==> src/rtl/mmio_uart_tx.sv <==
// MMIO-fed UART transmitter: rising edges of disp_wea queue disp_dat[7:0] into a byte FIFO,
// and an 8N1 serializer drains the FIFO onto tx.
module mmio_uart_tx #(
  parameter int CLKS_PER_BIT = 868,
  parameter int FIFO_DEPTH   = 16
) (
  input  logic                          clk,
  input  logic                          Rst,
  input  logic                          disp_wea,
  input  logic [31:0]                   disp_dat,
  input  logic                          ovf_clr,
  output logic                          tx,
  output logic                          tx_busy,
  output logic                          fifo_empty,
  output logic                          fifo_full,
  output logic [$clog2(FIFO_DEPTH):0]   fifo_count,
  output logic                          ovf
);

  localparam int AW = $clog2(FIFO_DEPTH);
  localparam int CW = (CLKS_PER_BIT > 2) ? $clog2(CLKS_PER_BIT) : 1;
  localparam logic [CW-1:0] LAST_CLK = CW'(CLKS_PER_BIT - 1);
  localparam logic [AW:0]   FULL_CNT = (AW + 1)'(FIFO_DEPTH);

  typedef enum logic [1:0] {IDLE, START, DATA, STOP} state_t;

  state_t        state;
  logic [CW-1:0] clk_cnt;
  logic [2:0]    bit_idx;
  logic [7:0]    shift;

  logic          wea_q;
  logic          push;
  logic          push_ok;
  logic          pop;
  logic [7:0]    mem [FIFO_DEPTH];
  logic [AW-1:0] wr_ptr;
  logic [AW-1:0] rd_ptr;

  logic unused_dat;
  assign unused_dat = ^disp_dat[31:8];

  assign push       = disp_wea & ~wea_q;
  assign pop        = (state == IDLE) && (fifo_count != '0);
  // A full FIFO still accepts a push when the serializer frees a slot on the same edge.
  assign push_ok    = push && ((fifo_count != FULL_CNT) || pop);
  assign fifo_empty = (fifo_count == '0);
  assign fifo_full  = (fifo_count == FULL_CNT);
  assign tx_busy    = (state != IDLE);

  always_ff @(posedge clk or posedge Rst) begin
    if (Rst) begin
      wea_q      <= 1'b0;
      wr_ptr     <= '0;
      rd_ptr     <= '0;
      fifo_count <= '0;
      ovf        <= 1'b0;
    end else begin
      wea_q <= disp_wea;
      if (push_ok) wr_ptr <= wr_ptr + 1'b1;
      if (pop)     rd_ptr <= rd_ptr + 1'b1;
      case ({push_ok, pop})
        2'b10:   fifo_count <= fifo_count + 1'b1;
        2'b01:   fifo_count <= fifo_count - 1'b1;
        default: fifo_count <= fifo_count;
      endcase
      if (push && !push_ok) ovf <= 1'b1;
      else if (ovf_clr)     ovf <= 1'b0;
    end
  end

  always_ff @(posedge clk) begin
    if (push_ok) mem[wr_ptr] <= disp_dat[7:0];
  end

  // tx follows the state held over the previous cycle, which yields the two-edge start latency
  // and exactly one idle-high cycle between back-to-back frames.
  always_ff @(posedge clk or posedge Rst) begin
    if (Rst) begin
      state   <= IDLE;
      clk_cnt <= '0;
      bit_idx <= '0;
      shift   <= '0;
      tx      <= 1'b1;
    end else begin
      case (state)
        IDLE: begin
          tx      <= 1'b1;
          clk_cnt <= '0;
          if (pop) begin
            shift <= mem[rd_ptr];
            state <= START;
          end
        end
        START: begin
          tx <= 1'b0;
          if (clk_cnt == LAST_CLK) begin
            clk_cnt <= '0;
            bit_idx <= '0;
            state   <= DATA;
          end else begin
            clk_cnt <= clk_cnt + 1'b1;
          end
        end
        DATA: begin
          tx <= shift[0];
          if (clk_cnt == LAST_CLK) begin
            clk_cnt <= '0;
            shift   <= {1'b0, shift[7:1]};
            if (bit_idx == 3'd7) state <= STOP;
            else                 bit_idx <= bit_idx + 1'b1;
          end else begin
            clk_cnt <= clk_cnt + 1'b1;
          end
        end
        STOP: begin
          tx <= 1'b1;
          if (clk_cnt == LAST_CLK) begin
            clk_cnt <= '0;
            state   <= IDLE;
          end else begin
            clk_cnt <= clk_cnt + 1'b1;
          end
        end
        default: state <= IDLE;
      endcase
    end
  end

endmodule

==> config.mk <==
export PLATFORM = asap7
export DESIGN_NAME = mmio_uart_tx
export DESIGN_NICKNAME = d
export VERILOG_FILES = /design/src/rtl/mmio_uart_tx.sv
export SDC_FILE = /design/constraint.sdc
export NUM_CORES = 1
export LEC_CHECK = 0
export ABC_AREA = 1
export BUFFER_PORTS_ARGS = -buffer_cell BUFx3_ASAP7_75t_R
export CAP_MARGIN = 40
export CORE_UTILIZATION = 45
export CORNER = TC
export CTS_CLUSTER_SIZE = 10
export DETAILED_ROUTE_END_ITERATION = 10
export HOLD_SLACK_MARGIN = 6.0
export SLEW_MARGIN = 20
export SYNTH_ARGS = -nofsm -noshare
export SYNTH_HDL_FRONTEND = slang
export SYNTH_SLANG_ARGS = --single-unit
==> constraint.sdc <==
# times in ps, capacitances in fF
create_clock -name clk -period 775 [get_ports clk]
set_clock_uncertainty 15 [all_clocks]
set_input_delay 77.5 -clock clk [delete_from_list [all_inputs] [get_ports clk]]
set_output_delay 77.5 -clock clk [all_outputs]
set_load 2 [all_outputs]
Yosys cells after proc, flatten, opt, wreduce, memory -nomap -nowiden
Memory sizes are Yosys's and may differ from the RTL's.
Cells that the tools add are included.
{ "word_totals": {"regBits": 39, "ramBits": 128, "in_bits": 36, "out_inout_bits": 10, "word_cells": 73, "mem_count": 1} }
{ "classes": {"n_addsub": 6, "n_eq_ne": 15, "n_mux": 21, "n_bitwise": 2, "n_reduce_logical": 18} }
{ "mem_list": {"columns": ["memory", "words", "width", "rd", "rd_ports_with_merged_regs", "write_ports", "line", "rtl"], "rows": [
  ["mem", 16, 8, 1, 0, 1, "36", "logic [7:0] mem [FIFO_DEPTH];"]
]} }
{ "ops": {"columns": ["cell", "count"], "rows": [
  ["one-hot mux 10 bit (2 select lines)", 1],
  ["2-to-1 mux 8 bit", 2],
  ["one-hot mux 8 bit (2 select lines)", 1],
  ["inequality test 2 bit (second input constant)", 6],
  ["adder 10 x 1 -> 10 bit (second input constant)", 1],
  ["equality test 10 bit (second input constant)", 1],
  ["2-to-1 mux 10 bit", 1],
  ["2-to-1 mux 2 bit", 5],
  ["one-hot mux 5 bit (2 select lines)", 1],
  ["nonzero test 2 bit", 5],
  ["2-to-1 mux 3 bit", 3],
  ["adder 4 x 1 -> 4 bit (second input constant)", 2],
  ["one-hot mux 2 bit (4 select lines)", 1],
  ["equality test 2 bit (second input constant)", 3],
  ["one-hot mux 3 bit (2 select lines)", 1],
  ["adder 5 x 1 -> 5 bit (second input constant)", 1],
  ["equality test 5 bit (second input constant)", 1],
  ["zero test 5 bit", 1],
  ["inequality test 5 bit (second input constant)", 1],
  ["AND reduction 5 bit", 1],
  ["nonzero test 5 bit", 1],
  ["subtractor 5 x 1 -> 5 bit (second input constant)", 1],
  ["equality test 2 x 1 -> 1 bit (second input constant)", 2],
  ["2-to-1 mux 1 bit", 4],
  ["other kinds (13)", 15]
]} }

Logic depth before layout (Yosys ltp)
Gate-level depths: netlist of the first run.
{ "logic_depth": {"word_depth": 7, "ltp_mapped": 11, "ltp_nobuf": 11} }

Least setup slack after synthesis of the first run
Ideal clock, no wire load.
{ "synth_timing": {"path_kind": "register to register", "startpoint": "reg fifo_count[2]", "endpoint": "reg fifo_count[3]", "setup_time_ps": 18.9, "arrival_ps": 343.3, "required_ps": 741.1, "slack_ps": 397.8, "path_stages_with_launch": 12, "path_buffers": 0, "period_less_slack_ps": 377.2, "cell_sequence": "DFFASRHQNx1 > NAND2x2 > NOR2x1 > AOI21x1 > NAND2x1 > INVx2 > FAx1 > INVx1 > FAx1 > AOI21x1 > NOR2x1 > XOR2x2"} }
{ "synth_via": {"elab_chain_cells": 6, "word_cells_on_any_way": 11, "cone_classes": "2 x add/sub; 3 x eq/ne; 1 x mux; 5 x reduce/logical"} }
{ "synth_lines": {"columns": ["element", "line", "rtl"], "rows": [
  ["start, declared", "16", "output logic [$clog2(FIFO_DEPTH):0] fifo_count,"],
  ["start signal, assigned", "63", "2'b10: fifo_count <= fifo_count + 1'b1;"],
  ["start signal, assigned", "64", "2'b01: fifo_count <= fifo_count - 1'b1;"],
  ["start signal, assigned", "65", "default: fifo_count <= fifo_count;"],
  ["nonzero test 5 bit", "44", "assign pop = (state == IDLE) && (fifo_count != '0);"],
  ["logical AND 1 bit", "44", null],
  ["logical OR 1 bit", "46", "assign push_ok = push && ((fifo_count != FULL_CNT) || pop);"],
  ["logical AND 1 bit", "46", null],
  ["equality test 2 x 1 -> 1 bit or equality test 2 bit (tied branches)", "62", "case ({push_ok, pop})"],
  ["one-hot mux 5 bit (2 select lines) or nonzero test 2 bit (tied branches)", null, null]
]} }
Parallel ways exist; a longest one is shown, timed or not.
A chain may end at the register's enable or synchronous reset.

Final worst setup path of the first run
{ "layout_timing": {"startpoint": "reg state[0]", "endpoint": "mem mem[8][4]"} }
{ "layout_via": {"elab_chain_cells": 6} }
{ "layout_lines": {"columns": ["element", "line", "rtl"], "rows": [
  ["start, declared", "27", "state_t state;"],
  ["start signal, assigned", "80", "state <= IDLE;"],
  ["start signal, assigned", "92", "state <= START;"],
  ["start signal, assigned", "100", "state <= DATA;"],
  ["zero test 2 bit", "44", null],
  ["logical AND 1 bit", "44", null],
  ["logical OR 1 bit", "46", null],
  ["logical AND 1 bit", "46", null],
  ["2-to-1 mux 1 bit", "73", "if (push_ok) mem[wr_ptr] <= disp_dat[7:0];"],
  ["2-to-1 mux 1 bit (implied by the code)", "73", null],
  ["end, declared", "36", null]
]} }
Every way passes these cells.

==> results of run 1 <==
cell usage in the layout, fill, tap and decap left out, drive strengths merged, types with 19 or more instances in the layout:
| cell | synthesis | final |
|---|---|---|
| AND2 | 19 | 19 |
| AO21 | 34 | 34 |
| AOI21 | 110 | 110 |
| BUF | 72 | 66 |
| DFFASRHQN | 39 | 39 |
| DFFHQN | 128 | 128 |
| INV | 83 | 88 |
| NAND2 | 75 | 75 |
| NOR2 | 169 | 169 |
| NOR3 | 59 | 59 |
| OA21 | 61 | 61 |
| OAI21 | 63 | 63 |
| TIEHI | 1 | 39 |
sequential cells by signal, indices dropped and copies added (netlist names):
name	cells
bit_idx	3
clk_cnt	10
fifo_count	5
mem	128
ovf	1
rd_ptr	4
shift	8
state	2
tx	1
wea_q	1
wr_ptr	4
cells by family after synthesis:
kind of cell | after synthesis | synth area share
buffers and inverters | 155 | 0.0853
adder cells (fa/ha/maj) | 2 | 0.00297
AO/OA/AOI/OAI | 290 | 0.240
XOR/XNOR | 12 | 0.0140
flip-flops | 167 | 0.379
AND/OR/NAND/NOR | 370 | 0.279
other | 1 | 0.000318
final timing paths:
kind | startpoint | end | cells past startpoint
worst max register to register | state[0] | mem[8][4] | 6
worst min-delay path | ovf_clr | ovf | 4
min in group asynchronous | Rst | ovf | 3
worst max-delay path | state[0] | mem[8][4] | 6
max in group asynchronous | Rst | tx | 3
worst min register to register | mem[7][6] | mem[7][6] | 1
repair_timing:
| item | in CTS | in global routing |
|---|---|---|
| setup endpoints to repair | 0 | 0 |
| endpoints found under the hold margin | 2 | 1 |
| hold buffers | 3 | 1 |
stage by stage:
step | hold slack, ps | util
2_1_floorplan | 34.1 | -
3_3_place_gp | 36.5 | 0.457
3_5_place_dp | 36.4 | 0.457
4_1_cts | 7.31 | 0.476
5_1_grt | 7.30 | 0.477
6_report | 15.7 | 0.477
critical path: stages (launching register included):
cell and delay, ps:
DFFASRHQNx1 96, NAND2x2 50, AOI21x1 52, NAND3x2 106
BUFx3 80, OA21x2 40, NOR2x1 10
power by group:
group / leakage (uW) / internal (uW) / switching [uW]
sequential: 0.0352 / 415 / 72.1
clock: 0.00749 / 129 / 95.4
combinational: 0.0747 / 129 / 182
total: 0.117 / 673 / 349
cell type report:
type	instances	area (um^2)
fill	1549	158
multi-input combinational	674	73.7
sequential	167	52.1
clock buffer	27	4.90
tap	128	3.73
inverter	83	3.72
timing repair buffer	39	3.47
tie	39	1.71
clock inverter	5	0.365
layer usage:
metal / wire [um] / share of wire / track usage / vias up
M1: - / - / - / 3264
M3: 1230 / 0.51 / 0.164 / 180
M6: 0 / 0 / 0 / 0
M4: 93 / 0.038 / 0.0174 / 34
M5: 42 / 0.017 / 0.0192 / 0
M2: 1070 / 0.44 / 0.194 / 4519
M7: 0 / 0 / 0 / -
==> impl_metrics.json, run 1 <==
{
  "num_rows": 64,
  "critical_path_class": "reg2reg",
  "async_reset_ff_frac": 0.234,
  "leakage_uw": 0.117,
  "fin_ws_ps": 295,
  "drt_iter0_drc": 123,
  "power_uw": 1020,
  "period_needed_ps": 480,
  "r2r_slack_ps": 295,
  "htree_levels": 4,
  "slew_viol_final": 0,
  "cts_buffers": 17,
  "layout-drive-gt1-share": 0.185,
  "rsz0062_at_grt": "no",
  "drv_cap": 0,
  "cts_tree": "done",
  "wl_mm": 2.44,
  "layoutNonFillerInstCount": 1162,
  "synthTopCellsByArea": "DFFHQNx1 (27%), DFFASRHQNx1 (11%), NOR2x1 (11%), AOI21x1 (9.3%), NOR3x1 (6.8%)",
  "port_buffers": 21,
  "fp.coreArea_um2": 301,
  "ys.flop_type": "DFFHQNx1",
  "finalSetupViolCount": 0,
  "maxSlewHeadroom": 0.281,
  "synth-seq-cells": 167,
  "firstDrtPassIters": 4,
  "synth_top_area_frac": 0.271,
  "max_freq_ghz": 2.08,
  "clockBufferDepth": 2,
  "grt_pass1_vias": 7367,
  "p_per_area_nw_per_um2": 7120,
  "arrival_ps": 542,
  "nNetsFinal": 1059,
  "grt_usage": 0.0812,
  "grt_start_max_net_pins": 49,
  "grt-ovfl-total": 0,
  "yosysWarnings": 1,
  "drc_errors": 0,
  "dp_cells": 1124,
  "clk_latency_ps": 87,
  "die_w_um": 19.5,
  "grt_first_pass_wirelength_mm": 3.88,
  "yosys-top-cells-count": "NOR2x1 (167), DFFHQNx1 (128), AOI21x1 (110)",
  "crit_fanout": 39,
  "cts.reportedPaths.clkPinSlew_ps": 16,
  "synth_cell_type_count": 37,
  "netlist_instances": 997,
  "cts_resized": 0,
  "cts-root-buf": "BUFx4",
  "clkSinkCount": 167,
  "yosys.area.top_type": "DFFHQNx1",
  "vias_per_cell": 6.88,
  "start_util": 0.456,
  "avgSynthCellArea_um2": 0.138,
  "tns_ps": 0,
  "hpwl_mm": 1.62,
  "ant_nets": 0,
  "finalHoldViolCount": 0,
  "status": "finished clean",
  "worst_slew_pin_slew_ps": 230,
  "min_path_type": "in2reg",
  "vias": 7997,
  "dp_slack_ps": 252,
  "critPathRequiredTime_ps": 838,
  "die_area_um2": 380,
  "syn_to_final_growth_pct": 4.44,
  "gp_congestion": 0.553,
  "synth.most_common_cell": "NOR2x1",
  "ir_worst_vdd_v": 0.00229,
  "ys_seq_area_frac": 0.379,
  "post-route-period-util": 0.619,
  "dpl_cell_area_um2": 138,
  "cp-end-kind": "register",
  "chipHeight_um": 19.5,
  "cts_setup_buffers": 0,
  "ios": 46,
  "wire_per_inst_um": 2.10,
  "final_cell_area_um2": 144,
  "diodes": 0,
  "netlist_area_um2": 138,
  "start_kind": "register"
}
(Power assumes the default switching activity.)
==> run 2, diff against run 1 <==
clock period = 500 ps   (was 775 ps; I/O delays follow)
==> run 2 against run 1 <==
Design area increased by 2.1%. Sequential power increased by 55%. Critical path depth increased by 4. Final cell count increased by 1.9%. Core utilization increased by 0.99 points. Clock power increased by 70%. Flip-flop and latch count unchanged. Sequential share of layout area decreased by 0.74 points. Critical endpoint is now fifo_count[3].
==> impl_metrics.json, run 2 (synthesis gave the netlist of run 1 again) <==
{
  "status": "finished clean",
  "start_util": 0.456,
  "grt_usage": 0.0837,
  "gp_congestion": 0.548,
  "combPwrFrac": 0.300,
  "grt_start_max_net_pins": 49,
  "crit_path_max_incr_delay_ps": 86,
  "vias": 8266,
  "port_buffers": 21,
  "p_sw_uw": 571,
  "leakage_uw": 0.121,
  "vias_per_cell": 6.98,
  "cts_tree": "done",
  "clkSinkCount": 167,
  "die_w_um": 19.5,
  "grt_first_pass_wirelength_mm": 3.99,
  "min_path_type": "in2reg",
  "drt_iter0_drc": 97,
  "final_common_cell": "NOR2x1",
  "grt-ovfl-total": 0,
  "tns_ps": 0,
  "wire_per_inst_um": 2.14,
  "wl_mm": 2.54,
  "syn_to_final_growth_pct": 6.60,
  "crit_chain": "NAND2x2, AOI21x1, NAND2x1, INVx2, FAx1, INVx1, FAx1, AND2x2, NOR2x1, XOR2x2",
  "cts_buffers": 17,
  "p_per_area_nw_per_um2": 11100,
  "worst-r2r-cell-count": 10,
  "ir_worst_vdd_v": 0.00331,
  "top_register": "mem",
  "layout-drive-gt1-share": 0.203,
  "switching_share": 0.352,
  "clockBufferDepth": 2,
  "min_to": "mem[1][0]",
  "diodes": 0,
  "rr_endpoint": "fifo_count[3]",
  "wl_m3_mm": 1.26,
  "r2r_start": "state[1]",
  "num_rows": 64,
  "crit_fanout": 8,
  "die_area_um2": 380,
  "htree_levels": 4,
  "cts_setup_buffers": 0,
  "cts.reportedPaths.clkPinSlew_ps": 18,
  "power_uw": 1620,
  "worst_slew_pin_slew_ps": 175,
  "pwr-share-clk": 0.236,
  "ant_nets": 0,
  "post-route-period-util": 0.845,
  "hpwl_mm": 1.66,
  "maxSlewHeadroom": 0.454,
  "power.share.sequential": 0.464,
  "slew_viol_final": 0,
  "largest_reg_flops": 128,
  "cpMostUsedCell": "FAx1",
  "hold_start": "disp_dat[0]",
  "wl_m4_um": 122,
  "m2_length_mm": 1.12,
  "internal_power_uw": 1050,
  "highest_layer": "M5",
  "drv_cap": 0,
  "period_needed_ps": 422,
  "top_regs": "mem x128, clk_cnt x10, shift x8",
  "chipHeight_um": 19.5,
  "grt_pass1_vias": 7496,
  "fp.coreArea_um2": 301,
  "clk_latency_ps": 88,
  "cts-root-buf": "BUFx4",
  "nNetsFinal": 1081,
  "finalHoldViolCount": 0,
  "finalSetupViolCount": 0,
  "final_cell_mix": "NOR2x1 (167), DFFHQNx1 (128), AOI21x1 (110)",
  "arrival_ps": 475,
  "firstDrtPassIters": 4,
  "whs_path_depth": 4,
  "rsz0062_at_grt": "no",
  "hold_slack_ps": 8.72,
  "critical_path_class": "reg2reg",
  "start_kind": "register",
  "max_freq_ghz": 2.37,
  "drc_errors": 0,
  "critPathRequiredTime_ps": 552,
  "cp-end-kind": "register",
  "cp_slowest_cell": "DFFASRHQNx1",
  "r2r_slack_ps": 78,
  "ios": 46
}
run 2: cell count changes in the layout (fill, tap and decap cells not counted), moves of 2 or more:
cell	delta
BUFx2	+15
BUFx3	+5
INVx6	+4
BUFx4f	-3
CKINVDCx8	+2
run 2: how the worst max path moves through the flow:
stage / startpoint / endpoint / cells past startpoint
2_1_floorplan: fifo_count[2] / fifo_count[3] / 11
3_3_place_gp: state[1] / fifo_count[3] / 10
3_5_place_dp: state[1] / fifo_count[3] / 10
4_1_cts: state[1] / fifo_count[3] / 10
5_1_grt: state[1] / fifo_count[3] / 10
6_report: state[1] / fifo_count[3] / 10
run 2: area by class of cell:
type / instances / area (um^2)
Clock inverter: 10 / 1.92
Clock buffer: 22 / 4.64
Tie cell: 39 / 1.71
Inverter: 83 / 3.72
Fill cell: 1506 / 155
Tap cell: 128 / 3.73
Timing Repair Buffer: 61 / 5.15
Sequential cell: 167 / 52.1
Multi-Input combinational cell: 674 / 73.7
run 2: stage by stage:
step | instance area [um^2] | instances | setup slack, ps | utilization
CTS | 147 | 1182 | 74.5 | 0.486
detailed placement | 139 | 1131 | 79.7 | 0.460
global route | 147 | 1184 | 59.8 | 0.487
global placement | 139 | 1131 | 82.5 | 0.460
finish | 147 | 1184 | 77.6 | 0.487
floorplan | 139 | 1035 | 123 | -
run 2: timing repair:
action / 4_1_cts / 5_1_grt
hold endpoints to repair: 144 / 4
gates resized for setup: 0 / 0
hold buffers: 19 / 2
run 2: power by group through the flow:
stage	clock [uW]	sequential [uW]	combinational, uW
after detailed placement	0	770	488
after CTS	387	755	491
after floorplan	0	757	459
after global routing	398	763	516
after global placement	0	769	483
final	382	753	488
run 2: layer usage:
metal  GRT usage  vias to the layer above
M3         0.167                      220
M1             -                     3308
M4        0.0191                       27
M5        0.0158                        0
M6             0                        0
M7             0                        -
M2         0.205                     4711
run 2: worst max-delay path: cells and delay by family, from the launching register on:
kind	cells	cell delay, ps
buf+inv	2	48
fa+ha+maj	2	61
simple gates	4	114
xor+xnor	1	34
compound gates	1	42
flops	1	86
==> run 3, diff against run 2 <==
ABC_AREA = 0   (was 1)
PLACE_DENSITY = 0.66   (was unset)
clock period = 363 ps   (was 500 ps; I/O delays follow)
==> run 3 against run 2 <==
Clock power rose by 40%. Maximum frequency grew 20%. Register-to-register slack got worse by 65 ps. Die area down 14%. Wire length fell by 17%. Critical path depth decreased by 1. Core utilization increased by 2.0 points. Power rose by 36%. Setup slack lost 65 ps. Non-clock buffer count is 18 higher. Final cell count shrank 10%. Critical path type unchanged.
==> impl_metrics.json, run 3 <==
{
  "critical_path_class": "reg2reg",
  "p_per_area_nw_per_um2": 17200,
  "grt-ovfl-total": 0,
  "top_regs": "mem x128, clk_cnt x10, shift x8",
  "internal_power_uw": 1600,
  "cts_buffers": 17,
  "power.share.sequential": 0.471,
  "fp.coreArea_um2": 255,
  "layout-drive-gt1-share": 0.313,
  "wl_mm": 2.11,
  "crit_fanout": 4,
  "nFillCells": 1300,
  "rsz0062_at_grt": "no",
  "gp_congestion": 0.574,
  "clockBufferDepth": 2,
  "synthTopCellsByArea": "DFFHQNx1 (32%), DFFASRHQNx1 (13%), AO21x1 (8.8%), NAND2x1 (7.6%), OA21x2 (6.1%)",
  "grt_first_pass_wirelength_mm": 3.36,
  "ant_nets": 0,
  "maxSlewHeadroom": 0.723,
  "yosys-top-cells-count": "DFFHQNx1 (128), AO21x1 (117), NAND2x1 (101)",
  "worst_slew_pin_slew_ps": 88.6,
  "cts_tree": "done",
  "clkSinkCount": 167,
  "diodes": 0,
  "syn_to_final_growth_pct": 11.5,
  "htree_levels": 4,
  "crit_chain": "AND5x2, NOR2x2, AND2x4, FAx1, INVx1, FAx1, NOR2x1, AO21x1, XNOR2x2",
  "chipHeight_um": 18.0,
  "avgSynthCellArea_um2": 0.136,
  "p_sw_uw": 619,
  "wl_m4_um": 119,
  "synth-seq-cells": 167,
  "die_area_um2": 325,
  "cp_slowest_cell": "DFFASRHQNx1",
  "wire_per_inst_um": 1.98,
  "min_path_type": "in2async",
  "top_register": "mem",
  "ios": 46,
  "finalHoldViolCount": 0,
  "synth.most_common_cell": "DFFHQNx1",
  "slew_viol_final": 0,
  "netlist_instances": 853,
  "layoutNonFillerInstCount": 1064,
  "start_kind": "register",
  "status": "finished clean",
  "ir_worst_vdd_v": 0.00508,
  "final_common_cell": "DFFHQNx1",
  "firstDrtPassIters": 3,
  "start_util": 0.454,
  "dp_cells": 1004,
  "netlist_area_um2": 116,
  "hpwl_mm": 1.41,
  "synth_top_area_frac": 0.323,
  "cp-end-kind": "register",
  "vias_per_cell": 7.03,
  "async_reset_ff_frac": 0.234,
  "largest_reg_flops": 128,
  "port_buffers": 21,
  "crit_path_max_incr_delay_ps": 73,
  "m2_length_um": 925,
  "cpMostUsedCell": "FAx1",
  "yosys.area.top_type": "DFFHQNx1",
  "wl_m3_mm": 1.01,
  "cts_setup_buffers": 0,
  "ys.flop_type": "DFFHQNx1",
  "clk_latency_ps": 91,
  "yosysWarnings": 1,
  "grt_usage": 0.0804,
  "period_needed_ps": 351,
  "die_w_um": 18.0,
  "combPwrFrac": 0.287,
  "drt_iter0_drc": 176,
  "synth_cell_type_count": 38,
  "switching_share": 0.279,
  "grt_pass1_vias": 6710,
  "finalSetupViolCount": 0,
  "final_cell_mix": "DFFHQNx1 (128), AO21x1 (117), NAND2x1 (100)",
  "num_rows": 59,
  "grt_start_max_net_pins": 28,
  "post-route-period-util": 0.966,
  "cts-root-buf": "BUFx4",
  "arrival_ps": 410,
  "nNetsFinal": 973,
  "pwr-share-clk": 0.241,
  "ys_seq_area_frac": 0.450,
  "vias": 7476,
  "drc_errors": 0,
  "critPathRequiredTime_ps": 423,
  "max_freq_ghz": 2.85,
  "leakage_uw": 0.113,
  "drv_cap": 0,
  "finalCoreUtilization": 0.507,
  "cts.reportedPaths.clkPinSlew_ps": 16,
  "hold_slack_ps": 9.15
}
==> run 3: cell count changes in the layout (fill, tap and decap cells not counted), sizes merged, moves of 24 or more <==
| cell | change |
|---|---|
| AOI21 | -109 |
| NOR2 | -96 |
| AO21 | +83 |
| NOR3 | -59 |
| OAI21 | -55 |
| AND2 | +40 |
| NAND2 | +31 |
| OA211 | +31 |
| INV | -28 |
| OR3 | +24 |
==> run 3: path summary, 6_finish.rpt <==
check	startpoint	end	slack, ps	depth (start not counted)
worst min-delay path	Rst	clk_cnt[3]	9	6
worst min register to register	shift[4]	shift[4]	42	1
worst max-delay path	fifo_count[0]	fifo_count[3]	12	9
min in group clk	disp_dat[0]	mem[9][0]	12	4
worst max register to register	fifo_count[0]	fifo_count[3]	12	9
max in group asynchronous	Rst	tx	273	6
==> run 3: power by group through the flow <==
| stage | combinational [uW] | clock, uW | sequential (uW) |
|---|---|---|---|
| floorplan | 574 | 0 | 1050 |
| global placement | 622 | 0 | 1060 |
| detailed placement | 627 | 0 | 1060 |
| CTS | 636 | 538 | 1050 |
| global route | 669 | 556 | 1060 |
| finish | 636 | 534 | 1040 |
==> run 3: what timing repair did <==
| action | CTS | global route |
|---|---|---|
| resized for setup | 0 | 2 |
| endpoints found under the hold margin | 143 | 0 |
| endpoints found under the setup margin | 0 | 10 |
| hold buffers | 30 | 0 |
==> run 3: area by class of cell <==
class / count / area (um^2) / share of cell area
Timing Repair Buffer: 79 / 6.77 / 0.0524
Clock inverter: 8 / 1.27 / 0.00983
Multi-Input combinational cell: 576 / 56.2 / 0.436
Tap cell: 118 / 3.44 / 0.0267
Tie cell: 39 / 1.71 / 0.0132
Clock buffer: 22 / 5.09 / 0.0394
Sequential cell: 167 / 52.1 / 0.404
Inverter: 55 / 2.43 / 0.0189
==> run 3: through the flow <==
stage / setup WS (ps) / power, uW / area [um^2] / setup TNS, ps
floorplan: -0.746 / 1620 / 117 / -0.746
global placement: 8.13 / 1680 / 120 / 0
detailed placement: 4.57 / 1690 / 120 / 0
CTS: 6.36 / 2220 / 129 / 0
global route: 4.00 / 2280 / 129 / 0
finish: 12.2 / 2210 / 129 / 0
==> run 3: layer usage <==
metal	GRT usage	share of wire	vias up
M1	-	-	2981
M2	0.198	0.44	4178
M3	0.155	0.48	272
M4	0.0204	0.057	41
M5	0.0189	0.019	2
M6	0	0	2
M7	0.00175	0.0024	-
==> run 3: logic make-up after synthesis <==
| logic type | count (synthesis) | share of synthesized area |
|---|---|---|
| DFF | 167 | 0.450 |
| xor gates and xnor gates | 13 | 0.0181 |
| and+or+nand+nor | 306 | 0.239 |
| other | 1 | 0.000378 |
| adders and majority gates | 2 | 0.00353 |
| buffers and inverters | 109 | 0.0648 |
| AOI/OAI and AO/OA | 255 | 0.224 |
==> run 3: critical path, delay by kind of cell, from the launching register on <==
family | cells | cell delay [ps]
AO/OA/AOI/OAI | 1 | 24
XOR/XNOR | 1 | 28
flip-flops | 1 | 73
buffers and inverters | 1 | 23
adder cells (fa/ha/maj) | 2 | 66
AND/OR/NAND/NOR | 4 | 104
